==> config.mk <==
export PLATFORM = asap7
export DESIGN_NAME = mhz1_bus_stretch
export DESIGN_NICKNAME = d
export VERILOG_FILES = /design/src/rtl/bbc_timing_pkg.sv /design/src/rtl/clken_divider.sv /design/src/rtl/mhz1_bus_stretch.sv
export SDC_FILE = /design/constraint.sdc
export NUM_CORES = 1
export LEC_CHECK = 0
export ABC_AREA = 1
export BUFFER_PORTS_ARGS = -buffer_cell BUFx2_ASAP7_75t_R
export CAP_MARGIN = 20
export CELL_PAD_IN_SITES_DETAIL_PLACEMENT = 0
export CELL_PAD_IN_SITES_GLOBAL_PLACEMENT = 1
export CORE_AREA = 1.5 1.5 6.4 6.6
export CORNER = TC
export DETAILED_ROUTE_END_ITERATION = 10
export DIE_AREA = 0 0 7.9 8.1
export GPL_TIMING_DRIVEN = 0
export PLACE_DENSITY_LB_ADDON = 0.1
export SLEW_MARGIN = 30
export SYNTH_ARGS = -nofsm -noshare
export SYNTH_HDL_FRONTEND = slang
export SYNTH_SLANG_ARGS = --single-unit
export TNS_END_PERCENT = 1
==> constraint.sdc <==
# times in ps, capacitances in fF
create_clock -name clock -period 265 [get_ports clock]
set_input_delay 39.75 -clock clock [delete_from_list [all_inputs] [get_ports clock]]
set_output_delay 39.75 -clock clock [all_outputs]
set_load 0.5 [all_outputs]
==> src/rtl/bbc_timing_pkg.sv <==
// Shared timing constants and stretch FSM state type for the 1 MHz bus logic.
`timescale 1ns/1ps
package bbc_timing_pkg;

    localparam int unsigned HALF_DIV_DEF = 16;
    localparam int unsigned PERIOD_1M    = 2 * HALF_DIV_DEF;
    localparam int unsigned CNT_W        = $clog2(PERIOD_1M);
    localparam int unsigned REM_W        = 2;

    typedef enum logic {
        IDLE    = 1'b0,
        STRETCH = 1'b1
    } stretch_state_e;

endpackage

==> src/rtl/clken_divider.sv <==
// Free-running 1 MHz phase counter: registered phi2 plus look-ahead boundary strobes.
`timescale 1ns/1ps
module clken_divider
    import bbc_timing_pkg::*;
#(
    parameter int unsigned HALF_DIV = HALF_DIV_DEF
) (
    input  logic clock,
    input  logic reset_n,
    output logic mid_c,
    output logic end_c,
    output logic mhz1_phi2
);

    localparam int unsigned PERIOD = 2 * HALF_DIV;
    localparam int unsigned W      = $clog2(PERIOD);

    logic [W-1:0] cnt_q;
    logic [W-1:0] cnt_d;
    logic         phi2_q;
    logic         phi2_d;

    // Next count wraps naturally because PERIOD is a power of two; strobes flag the value
    // cnt is about to take, so the consumer's registered outputs line up with cnt.
    always_comb begin
        cnt_d  = cnt_q + W'(1);
        mid_c  = (cnt_d == W'(HALF_DIV - 1));
        end_c  = (cnt_d == W'(PERIOD - 1));
        phi2_d = cnt_d[W-1];
    end

    // Counter and phi2 registers.
    always_ff @(posedge clock or negedge reset_n) begin
        if (!reset_n) begin
            cnt_q  <= '0;
            phi2_q <= 1'b0;
        end else begin
            cnt_q  <= cnt_d;
            phi2_q <= phi2_d;
        end
    end

    assign mhz1_phi2 = phi2_q;

endmodule

==> src/rtl/mhz1_bus_stretch.sv <==
// CPU clock-enable generator that stretches 1 MHz peripheral accesses onto the 1 MHz phase.
`timescale 1ns/1ps
module mhz1_bus_stretch
    import bbc_timing_pkg::*;
#(
    parameter int unsigned HALF_DIV = HALF_DIV_DEF
) (
    input  logic clock,
    input  logic reset_n,
    input  logic mhz1_enable,
    input  logic hold,
    output logic cpu_clken,
    output logic mhz1_clken,
    output logic mhz1_phi2,
    output logic io_cycle
);

    logic             mid_c;
    logic             end_c;
    stretch_state_e   state_q;
    stretch_state_e   state_d;
    logic [REM_W-1:0] rem_q;
    logic [REM_W-1:0] rem_d;
    logic             cpu_clken_q;
    logic             cpu_clken_d;
    logic             mhz1_clken_q;
    logic             mhz1_clken_d;
    logic             io_cycle_q;
    logic             io_cycle_d;

    clken_divider #(
        .HALF_DIV (HALF_DIV)
    ) u_div (
        .clock     (clock),
        .reset_n   (reset_n),
        .mid_c     (mid_c),
        .end_c     (end_c),
        .mhz1_phi2 (mhz1_phi2)
    );

    // Boundary decisions; a misaligned entry owes one suppression, paid at the next mid
    // boundary, so every 1 MHz access exits on an end boundary.
    always_comb begin
        state_d      = state_q;
        rem_d        = rem_q;
        cpu_clken_d  = 1'b0;
        mhz1_clken_d = end_c;
        case (state_q)
            IDLE: begin
                if ((mid_c || end_c) && !hold) begin
                    if (mhz1_enable) begin
                        state_d = STRETCH;
                        rem_d   = end_c ? REM_W'(1) : REM_W'(0);
                    end else begin
                        cpu_clken_d = 1'b1;
                    end
                end
            end
            STRETCH: begin
                if (mid_c && (rem_q != '0)) begin
                    rem_d = rem_q - REM_W'(1);
                end else if (end_c) begin
                    if (rem_q != '0) begin
                        rem_d = rem_q - REM_W'(1);
                    end else if (!hold) begin
                        cpu_clken_d = 1'b1;
                        state_d     = IDLE;
                    end
                end
            end
            default: begin
                state_d = IDLE;
                rem_d   = '0;
            end
        endcase
        io_cycle_d = (state_q == STRETCH) || (state_d == STRETCH);
    end

    // FSM state and registered outputs.
    always_ff @(posedge clock or negedge reset_n) begin
        if (!reset_n) begin
            state_q      <= IDLE;
            rem_q        <= '0;
            cpu_clken_q  <= 1'b0;
            mhz1_clken_q <= 1'b0;
            io_cycle_q   <= 1'b0;
        end else begin
            state_q      <= state_d;
            rem_q        <= rem_d;
            cpu_clken_q  <= cpu_clken_d;
            mhz1_clken_q <= mhz1_clken_d;
            io_cycle_q   <= io_cycle_d;
        end
    end

    assign cpu_clken  = cpu_clken_q;
    assign mhz1_clken = mhz1_clken_q;
    assign io_cycle   = io_cycle_q;

endmodule

==> asap7_excerpts/config.mk <==
# From asap7/config.mk (excerpt)
# A value set with ?= is a default, which the design's own settings replace.
export DONT_USE_CELLS          = *x1p*_ASAP7* *xp*_ASAP7*
export DONT_USE_CELLS          += SDF* ICG*
export MIN_ROUTING_LAYER       ?= M2
export MIN_CLK_ROUTING_LAYER   ?= M4
export MAX_ROUTING_LAYER       ?= M7
==> asap7_excerpts/tech.lef <==
# From asap7/lef/asap7_tech_1x_201209.lef (excerpt)
LAYER M2
  TYPE ROUTING ;
  DIRECTION HORIZONTAL ;
  WIDTH 0.018 ;
  PITCH 0.045 0.036 ;
END M2
LAYER M3
  TYPE ROUTING ;
  DIRECTION VERTICAL ;
  PITCH 0.036 ;
  WIDTH 0.018 ;
END M3
LAYER M4
  TYPE ROUTING ;
  DIRECTION HORIZONTAL ;
  PITCH 0.048 ;
  WIDTH 0.024 ;
END M4
LAYER M5
  TYPE ROUTING ;
  DIRECTION VERTICAL ;
  PITCH 0.048 ;
  WIDTH 0.024 ;
END M5
LAYER M6
  TYPE ROUTING ;
  DIRECTION HORIZONTAL ;
  PITCH 0.064 ;
  WIDTH 0.032 ;
END M6
LAYER M7
  TYPE ROUTING ;
  DIRECTION VERTICAL ;
  PITCH 0.064 ;
  WIDTH 0.032 ;
  TYPE ROUTING ;
  DIRECTION VERTICAL ;
END M7
# From asap7/lef/asap7sc7p5t_28_R_1x_220121a.lef (excerpt)
SITE asap7sc7p5t
  CLASS CORE ;
  SIZE 0.054 BY 0.270 ;
END asap7sc7p5t
==> asap7_excerpts/setRC.tcl <==
# From asap7/setRC.tcl (excerpt)
# Resistance in kohm and capacitance in fF, per um of wire. Final timing uses extracted values instead.
set_layer_rc -layer M2 -resistance 4.62311E-02 -capacitance 1.84542E-01
set_layer_rc -layer M3 -resistance 3.63251E-02 -capacitance 1.53955E-01
set_layer_rc -layer M4 -resistance 2.03083E-02 -capacitance 1.89434E-01
set_layer_rc -layer M5 -resistance 1.93005E-02 -capacitance 1.71593E-01
set_layer_rc -layer M6 -resistance 1.18619E-02 -capacitance 1.76146E-01
set_layer_rc -layer M7 -resistance 1.25311E-02 -capacitance 1.47030E-01
set_wire_rc -signal -resistance 3.23151E-02 -capacitance 1.73323E-01
set_wire_rc -clock -resistance 5.13971E-02 -capacitance 1.44549E-01
==> asap7_excerpts/cells.lib <==
/* Excerpt of the cell library that the flow read, with its values unchanged. Cells: for some kinds
   of gate, the type with the most total area after synthesis of the first run. It also covers part
   of the worst setup path after layout of the first run. Some of that path's arcs have their delay
   table, with only the index points near the path's slews and loads. Where several tables fit an
   arc's edges, the slowest sets its delay; tables that set no delay on this path are left out.
   Units and nominal conditions, the same in each file, are given once. Other cells, attributes and
   tables are omitted. */
/* asap7/lib/NLDM/asap7sc7p5t_AO_RVT_TT_nldm_211120.lib.gz */
library (asap7sc7p5t_AO_RVT_TT_nldm_211120) {
  delay_model : table_lookup;
  capacitive_load_unit (1,ff);
  leakage_power_unit : "1pW";
  time_unit : "1ps";
  voltage_unit : "1V";
  nom_temperature : 25;
  nom_voltage : 0.7;
  operating_conditions (PVT_0P7V_25C) {
    process : 1;
    temperature : 25;
    voltage : 0.7;
  }
  lu_table_template (delay_template_7x7_x1) {
    variable_1 : input_net_transition;
    variable_2 : total_output_net_capacitance;
  }
  cell (AOI21x1_ASAP7_75t_R) {
    area : 0.11664;
    leakage_power () {
      value : 126.959;
    }
    pin (Y) {
      direction : output;
      function : "(!A1 * !B) + (!A2 * !B)";
      timing () {
        related_pin : "A2";
        timing_sense : negative_unate;
        timing_type : combinational;
        cell_rise (delay_template_7x7_x1) {
          index_1 ("10, 20, 40");
          index_2 ("0.72, 1.44, 2.88, 5.76");
          values ( \
            "11.6247, 14.4887, 20.0967, 31.2791", \
            "14.1163, 17.1697, 22.8172, 33.9947", \
            "17.6764, 21.3561, 27.8388, 39.3208" \
          );
        }
      }
    }
    pin (A1) {
      direction : input;
      capacitance : 1.11252;
    }
    pin (A2) {
      direction : input;
      capacitance : 0.963289;
    }
    pin (B) {
      direction : input;
      capacitance : 1.13437;
    }
  }
}
/* asap7/lib/NLDM/asap7sc7p5t_SEQ_RVT_TT_nldm_220123.lib */
library (asap7sc7p5t_SEQ_RVT_TT_nldm_220123) {
  cell (DFFASRHQNx1_ASAP7_75t_R) {
    area : 0.37908;
    leakage_power () {
      value : 288.555;
    }
    pin (QN) {
      direction : output;
      function : "IQN";
    }
    pin (CLK) {
      direction : input;
      capacitance : 0.462899;
    }
    pin (D) {
      direction : input;
      capacitance : 0.561679;
    }
    pin (RESETN) {
      direction : input;
      capacitance : 0.73979;
    }
    pin (SETN) {
      direction : input;
      capacitance : 1.07945;
    }
    ff (IQN,IQNN) {
      clear : "!SETN";
      clocked_on : "CLK";
      next_state : "!D";
      preset : "!RESETN";
    }
  }
}
/* asap7/lib/NLDM/asap7sc7p5t_SIMPLE_RVT_TT_nldm_211120.lib.gz */
library (asap7sc7p5t_SIMPLE_RVT_TT_nldm_211120) {
  lu_table_template (delay_template_7x7_x1) {
    variable_1 : input_net_transition;
    variable_2 : total_output_net_capacitance;
  }
  cell (NAND2x1_ASAP7_75t_R) {
    area : 0.08748;
    pin (Y) {
      direction : output;
      function : "(!A) + (!B)";
      timing () {
        related_pin : "A";
        timing_sense : negative_unate;
        timing_type : combinational;
        cell_rise (delay_template_7x7_x1) {
          index_1 ("20, 40");
          index_2 ("0.72, 1.44, 2.88");
          values ( \
            "15.7507, 18.7545, 24.5881", \
            "21.3315, 25.3203, 32.1452" \
          );
        }
      }
    }
    pin (A) {
      direction : input;
      capacitance : 0.990183;
    }
    pin (B) {
      direction : input;
      capacitance : 0.990331;
    }
  }
  cell (NAND2x2_ASAP7_75t_R) {
    area : 0.1458;
    leakage_power () {
      value : 182.471;
    }
    pin (Y) {
      direction : output;
      function : "(!A) + (!B)";
    }
    pin (A) {
      direction : input;
      capacitance : 1.92205;
    }
    pin (B) {
      direction : input;
      capacitance : 2.03952;
    }
  }
  cell (NOR2x1_ASAP7_75t_R) {
    area : 0.08748;
    pin (Y) {
      direction : output;
      function : "(!A * !B)";
      timing () {
        related_pin : "A";
        timing_sense : negative_unate;
        timing_type : combinational;
        cell_fall (delay_template_7x7_x1) {
          index_1 ("20, 40");
          index_2 ("0.72, 1.44");
          values ( \
            "13.661, 16.4268", \
            "18.1092, 21.9899" \
          );
        }
      }
    }
    pin (A) {
      direction : input;
      capacitance : 1.00136;
    }
    pin (B) {
      direction : input;
      capacitance : 1.01718;
    }
  }
  cell (XOR2x2_ASAP7_75t_R) {
    area : 0.16038;
    leakage_power () {
      value : 239.295;
    }
    pin (Y) {
      direction : output;
      function : "(A * !B) + (!A * B)";
      timing () {
        related_pin : "A";
        timing_sense : negative_unate;
        timing_type : combinational;
        when : "B";
        cell_fall (delay_template_7x7_x1) {
          index_1 ("20, 40");
          index_2 ("1.44, 2.88, 5.76");
          values ( \
            "30.4971, 33.4898, 38.6542", \
            "34.4458, 37.431, 42.6306" \
          );
        }
      }
    }
    pin (A) {
      direction : input;
      capacitance : 0.920837;
    }
    pin (B) {
      direction : input;
      capacitance : 0.972031;
    }
  }
}
# The excerpt's cells in the synthesized netlist of the first run
synth_cells_by_type:
  columns: ["cell_type", "count", "area_um2"]
  rows:
  - ["DFFASRHQNx1", 11, 4.170]
  - ["NAND2x2", 7, 1.021]
  - ["AOI21x1", 6, 0.700]
  - ["XOR2x2", 4, 0.642]
  - ["NAND2x1", 5, 0.437]
  - ["NOR2x1", 4, 0.350]
  - ["types not in the excerpt (12)", 33, 3.193]
  - ["total", 70, 10.512]

# Cell delays on the worst setup path of the routed design of the first run
# Loads are pin plus wire capacitance. Wire resistance can move a delay away from a plain table lookup.
layout_launch:
  path_kind: "reg-to-reg"
  launch_clk_at_ps: 40.0
layout_arcs:
  columns: ["cell_type", "pins", "edge_in_out", "input_wire_delay_ps", "in_slew_ps", "output_load_fF", "arc_delay_ps"]
  rows:
  - ["DFFASRHQNx1", "CLK -> QN", "rise -> rise", 0.0, 21.1, 8.04, 93.5]
  - ["NOR2x2", "A -> Y", "rise -> fall", 1.3, 85.8, 4.88, 35.9]
  - ["NAND2x1", "A -> Y", "fall -> rise", 0.4, 39.1, 0.91, 22.1]
  - ["XOR2x2", "A -> Y", "rise -> fall", 0.1, 21.7, 1.02, 29.9]
  - ["AOI21x1", "A2 -> Y", "fall -> rise", 0.1, 10.5, 2.25, 17.7]
  - ["NOR2x1", "A -> Y", "rise -> fall", 0.2, 27.5, 1.02, 16.6]
  - ["AOI21x1", "A2 -> Y", "fall -> rise", 0.1, 16.2, 0.73, 13.2]
layout_path_end:
  arrival_time_ps: 271.1
  t_required_ps: 285.9
  setup_slack_ps: 14.9

==> flow_summary.yaml, run 1 <==
synth:
  synth-main-ff-cell: "DFFASRHQNx1"
  synth_top_area_share_pct: 39.7
  async_flop_share_pct: 100
  yosys-top-cells-count: "11 x DFFASRHQNx1, 10 x INVx1, 7 x NAND2x2, 6 x AOI21x1, 5 x NAND2x1"
  syn_area_um2: 10.5
  yosys.area.top_type: "DFFASRHQNx1"
  ys_ff_latch: 11
  yosysWarnings: 1
  yosysMostFrequentCell: "DFFASRHQNx1"
  avgSynthCellArea_um2: 0.150
  seq_area_frac_synth_pct: 39.7
  synth.distinct_cells: 18
  yosys-top-cells-area: "DFFASRHQNx1 40%, NAND2x2 9.7%, AOI21x1 6.7%"
  synthCells: 70
timing:
  fmax_ghz: 4.00
  skew_ps: 2.94
  finalSetupTns_ps: 0
  min_period_ps: 250
  tightest_slew_ps: 85.8
  layout_setup_ws_ps: 14.9
  holdWs_ps: 10.8
  hold_viol_final: 0
  slew_headroom_pct: 73.2
  slew_viol_final: 0
  finalCritPeriodShare_pct: 94.4
  rsz0062_at_grt: "no"
  finalSetupViolCount: 0
finish:
  register_area_um2: 4.17
  fillers: 146
  areaGrowthSynthToFinish_pct: 22.5
  n_antenna_cell: 0
  fin_nets: 97
  drive_gt1_share_pct: 40.2
  final_util_pct: 54.5
  multi_input_area_um2: 5.31
  fin_cells: 128
drt:
  m2Wirelength_um: 59
  ant_nets: 0
  via_per_inst: 4.52
  vias: 579
  wl_m4_um: 11
  routedWlPerCell_um: 1.07
  drcViolationCount: 0
  totalWireLength_um: 137
  drtIter0Drc: 12
  wl_m3_um: 62
  firstDrtPassIters: 2
setup_path:
  cp-start-kind: "flip-flop"
  r2r_start: "u_div.cnt_q[0]$_DFF_PN0_"
  cpMaxStageDelayCell: "DFFASRHQNx1"
  crit_path_max_incr_delay_ps: 93
  path_max_fanout: 5
  crit_end: "rem_q[1]$_DFFE_PN0P_"
  crit_family: "flip-flops"
  path_cells: "NOR2x2 -> NAND2x1 -> XOR2x2 -> AOI21x1 -> NOR2x1 -> AOI21x1"
  crit_top_cell: "AOI21x1"
  worstRegToRegCells: 6
  cp-startpoint: "u_div.cnt_q[0]$_DFF_PN0_"
  reg2reg_slack_ps: 15
  worstPathBufferInverterCount: 0
  worstSetupEndpointType: "flip-flop"
  crit_type: "flip-flop to flip-flop"
  r2r-end: "rem_q[1]$_DFFE_PN0P_"
  cp.arrival_ps: 271
  cp.depth: 6
  required_ps: 286
place:
  io_buffers: 7
  dp_hpwl_um: 120
  place_congestion: 0.485
  dp_slack_ps: 11.9
  placedCellCount: 123
clocking:
  cts_tree: "done"
  htreeDepth: 1
  postCtsSetupBuffers: 0
  cts-root-buf: "BUFx2"
  cts.sinks: 11
  numCtsBuffers: 3
  clk_pin_slew_ps: 21
  clockBufferDepth: 2
  clock_latency_ps: 40
job:
  max_cap_violations: 0
pwr:
  powerDensity_nw_per_um2: 5240
  power_leakage_uw: 0.0101
  ir_worst_vdd_uv: 2610
die:
  rows: 18
  core_area_um2: 23.6
  die_y_um: 8.10
  floorplan.initialDensity_pct: 44.5
  ios: 8
  die_width_um: 7.90
  dieArea_um2: 64.0
grt:
  gr-total-overflow: 0
  grt_max_degree: 12
  grt_pass1_wl_um: 249
  grt_pass1_vias: 594
  grt.total_usage_pct: 3.19
hold_path:
  hp-class: "input pin to asynchronous set/reset pin"
outcome:
  outcome: "finished, final reports clean"
## power breakdown
| group | total (µW) | leakage (µW) | switching [µW] | internal, µW |
|---|---|---|---|---|
| registers | 32.5 | 0.00184 | 0 | 32.5 |
| logic | 3.60 | 0.00803 | 2.77 | 0.825 |
| clock network | 31.3 | 0.000273 | 16.0 | 15.3 |
| total | 67.4 | 0.0101 | 18.8 | 48.6 |
## cell usage in the layout (no fill, tap or decap)
| cell | Yosys | layout |
|---|---|---|
| AND2x2 | 1 | 1 |
| AOI21x1 | 6 | 6 |
| AOI22x1 | 1 | 1 |
| BUFx2 | 0 | 12 |
| BUFx6f | 1 | 1 |
| DFFASRHQNx1 | 11 | 11 |
| INVx1 | 10 | 10 |
| INVx2 | 4 | 4 |
| INVx4 | 2 | 2 |
| NAND2x1 | 5 | 5 |
| NAND2x2 | 7 | 7 |
| NAND3x1 | 3 | 3 |
| NAND3x2 | 1 | 1 |
| NOR2x1 | 4 | 4 |
| NOR2x2 | 4 | 4 |
| OA21x2 | 1 | 1 |
| OAI21x1 | 4 | 4 |
| TIEHIx1 | 1 | 11 |
| XOR2x2 | 4 | 4 |
## per-stage QoR
step	area (µm²)	total power, µW
after floorplan	10.9	35.0
after global placement	12.5	36.8
after detailed placement	12.5	36.8
after CTS	12.9	67.7
after global routing	12.9	69.9
final	12.9	67.4
## cells by family (layout without fill, tap and decap cells)
group | Yosys count | count (layout) | synth area share (%)
AOI/OAI and AO/OA | 12 | 12 | 13.5
xor gates and xnor gates | 4 | 4 | 6.10
buffers and inverters | 17 | 29 | 9.43
DFF | 11 | 11 | 39.7
other | 1 | 11 | 0.416
and+or+nand+nor | 25 | 25 | 30.9
## layer usage
metal  global-route usage [%]  up-vias  part of all wire (%)
M1                          -      241                     -
M2                       7.54      315                    43
M3                       5.29       17                    45
M4                       1.33        6                   8.0
M5                       1.73        0                   2.9
M6                          0        0                     0
M7                          0        -                     0
## layout make-up
class                      count  share of cell area, %
sequential                    11                   32.4
buffer                         1                   1.13
inverter                      16                   6.57
multi-input combinational     41                   41.2
tie                           11                   3.74
timing repair buffer           8                   4.53
tap                           36                   8.15
clock buffer                   4                   2.27
## sequential cells by signal, indices dropped and copies added (netlist names)
name	flops
cpu_clken	1
io_cycle	1
u_div.cnt_q	5
state_q	1
mhz1_clken	1
rem_q	2
## worst min-delay path by stage
stage,startpoint,endpoint
5_1_grt,reset_n,u_div.cnt_q[1]$_DFF_PN0_
6_report,reset_n,cpu_clken$_DFF_PN0_
3_5_place_dp,reset_n,u_div.cnt_q[1]$_DFF_PN0_
2_1_floorplan,reset_n,cpu_clken$_DFF_PN0_
3_3_place_gp,reset_n,u_div.cnt_q[1]$_DFF_PN0_
4_1_cts,reset_n,u_div.cnt_q[1]$_DFF_PN0_
## what timing repair did
item	CTS	global route
gates resized for setup	0	0
hold buffers	1	0
hold endpoints to repair	11	0
setup endpoints to repair	0	0
Note: power is estimated with default switching activity, not from simulation.
==> run 2: changes to the inputs <==
CORE_AREA = 1.5 1.5 6.7 6.9   (was 1.5 1.5 6.4 6.6)
DIE_AREA = 0 0 8.2 8.4   (was 0 0 7.9 8.1)
clock period = 230 ps   (was 265 ps; I/O delays follow)
==> flow_summary.yaml, run 2 (same netlist as run 1, synthesis figures left out) <==
timing:
  slew_headroom_pct: 83.5
  holdWs_ps: 5.84
  layout_setup_ws_ps: 7.11
  slew_viol_final: 0
  min_period_ps: 223
  finalSetupTns_ps: 0
  hold_viol_final: 0
  skew_ps: 1.87
  tightest_slew_ps: 52.8
  finalSetupViolCount: 0
  rsz0062_at_grt: "yes"
  finalCritPeriodShare_pct: 96.9
  fmax_ghz: 4.49
grt:
  grt_pass1_vias: 623
  grt.total_usage_pct: 3.13
  grt_pass1_wl_um: 272
  gr-total-overflow: 0
  grt_max_degree: 12
drt:
  via_per_inst: 4.50
  firstDrtPassIters: 2
  ant_nets: 0
  vias: 616
  drtIter0Drc: 26
  totalWireLength_um: 152
  drcViolationCount: 0
  routedWlPerCell_um: 1.11
die:
  rows: 19
  ios: 8
  floorplan.initialDensity_pct: 39.5
  dieArea_um2: 68.9
  die_width_um: 8.20
  die_y_um: 8.40
  core_area_um2: 26.6
clocking:
  cts_tree: "done"
  cts.sinks: 11
  htreeDepth: 1
  numCtsBuffers: 3
  clockBufferDepth: 2
  cts-root-buf: "BUFx2"
  clock_latency_ps: 40
  clk_pin_slew_ps: 22
setup_path:
  crit_type: "flip-flop to flip-flop"
  cp-start-kind: "flip-flop"
  path_cells: "NOR2x2 -> NAND2x1 -> XOR2x2 -> AOI21x1 -> OAI21x1 -> NAND2x2"
  reg2reg_slack_ps: 7
  cp.arrival_ps: 247
  worstSetupEndpointType: "flip-flop"
  path_max_fanout: 4
  cpMaxStageDelayCell: "DFFASRHQNx1"
  crit_path_max_incr_delay_ps: 77
  required_ps: 254
finish:
  largest-register: "u_div.cnt_q"
  n_antenna_cell: 0
  largest_reg_flops: 5
  largestRegisters: "u_div.cnt_q x5, rem_q x2"
  areaGrowthSynthToFinish_pct: 29.5
  final_cell_mix: "12 x BUFx2, 11 x DFFASRHQNx1, 11 x TIEHIx1"
  multi_input_area_um2: 5.31
  drive_gt1_share_pct: 45.5
  register_area_um2: 4.17
  layout_commonest_cell: "BUFx2"
  fin_nets: 104
  fillers: 160
place:
  place_congestion: 0.485
  dp_slack_ps: -15.4
  io_buffers: 7
  dp_hpwl_um: 123
pwr:
  power_leakage_uw: 0.0118
  powerDensity_nw_per_um2: 5760
  ir_worst_vdd_uv: 2570
  p_total_uw: 78.4
job:
  max_cap_violations: 0
hold_path:
  hp-class: "input pin to asynchronous set/reset pin"
outcome:
  outcome: "finished, final reports clean"
-- run 2: per-layer routing --
metal	wire length, µm	track usage, %	part of all wire (%)
M2	68	6.83	45
M3	67	5.62	44
M4	12	1.66	7.9
M5	4	1.29	2.6
M6	0	0	0
M7	0	0	0
-- run 2: repair_timing --
action,CTS,global route
setup endpoints to repair,2,2
hold buffers,1,0
setup buffers,5,2
cloned,0,0
pin swaps,2,2
gates resized for setup,1,0
endpoints found under the hold margin,11,0
-- run 2: cell type report --
type / instances / share of cell area [%]
inverters: 16 / 6.32
clock buffers: 4 / 2.14
plain buffers: 1 / 1.07
multi-input cells: 41 / 39.0
well taps: 38 / 8.14
tie cells: 11 / 3.53
repair buffers: 15 / 9.21
flip-flops and latches: 11 / 30.6
-- run 2: worst paths after layout --
kind,from,end,cells past startpoint
max,u_div.cnt_q[3]$_DFF_PN0_,rem_q[0]$_DFFE_PN0P_,6
min,reset_n,io_cycle$_DFF_PN0_,2
max reg2reg,u_div.cnt_q[3]$_DFF_PN0_,rem_q[0]$_DFFE_PN0P_,6
min reg2reg,rem_q[1]$_DFFE_PN0P_,rem_q[1]$_DFFE_PN0P_,1
max in group asynchronous,reset_n,u_div.cnt_q[0]$_DFF_PN0_,2
min in group clock,mhz1_enable,io_cycle$_DFF_PN0_,3
-- run 2: worst max-delay path, delay by kind of cell, from the launching register on --
| family | cells | cell delay [ps] |
|---|---|---|
| flops | 1 | 77 |
| simple gates | 3 | 64 |
| compound gates | 2 | 35 |
| xor+xnor | 1 | 30 |
-- run 2: stage by stage --
stage	utilization (%)	instances	instance area, µm²
final	51.2	137	13.6
after global routing	51.2	137	13.6
after detailed placement	47.3	125	12.6
after global placement	47.3	125	12.6
after CTS	50.5	135	13.4
after floorplan	-	80	10.9
-- run 2: power breakdown --
group	total, µW	internal (µW)	switching [µW]	leakage (µW)
combinational	4.22	0.952	3.26	0.00970
sequential	37.4	37.4	0	0.00184
clock	36.7	17.6	19.1	0.000273
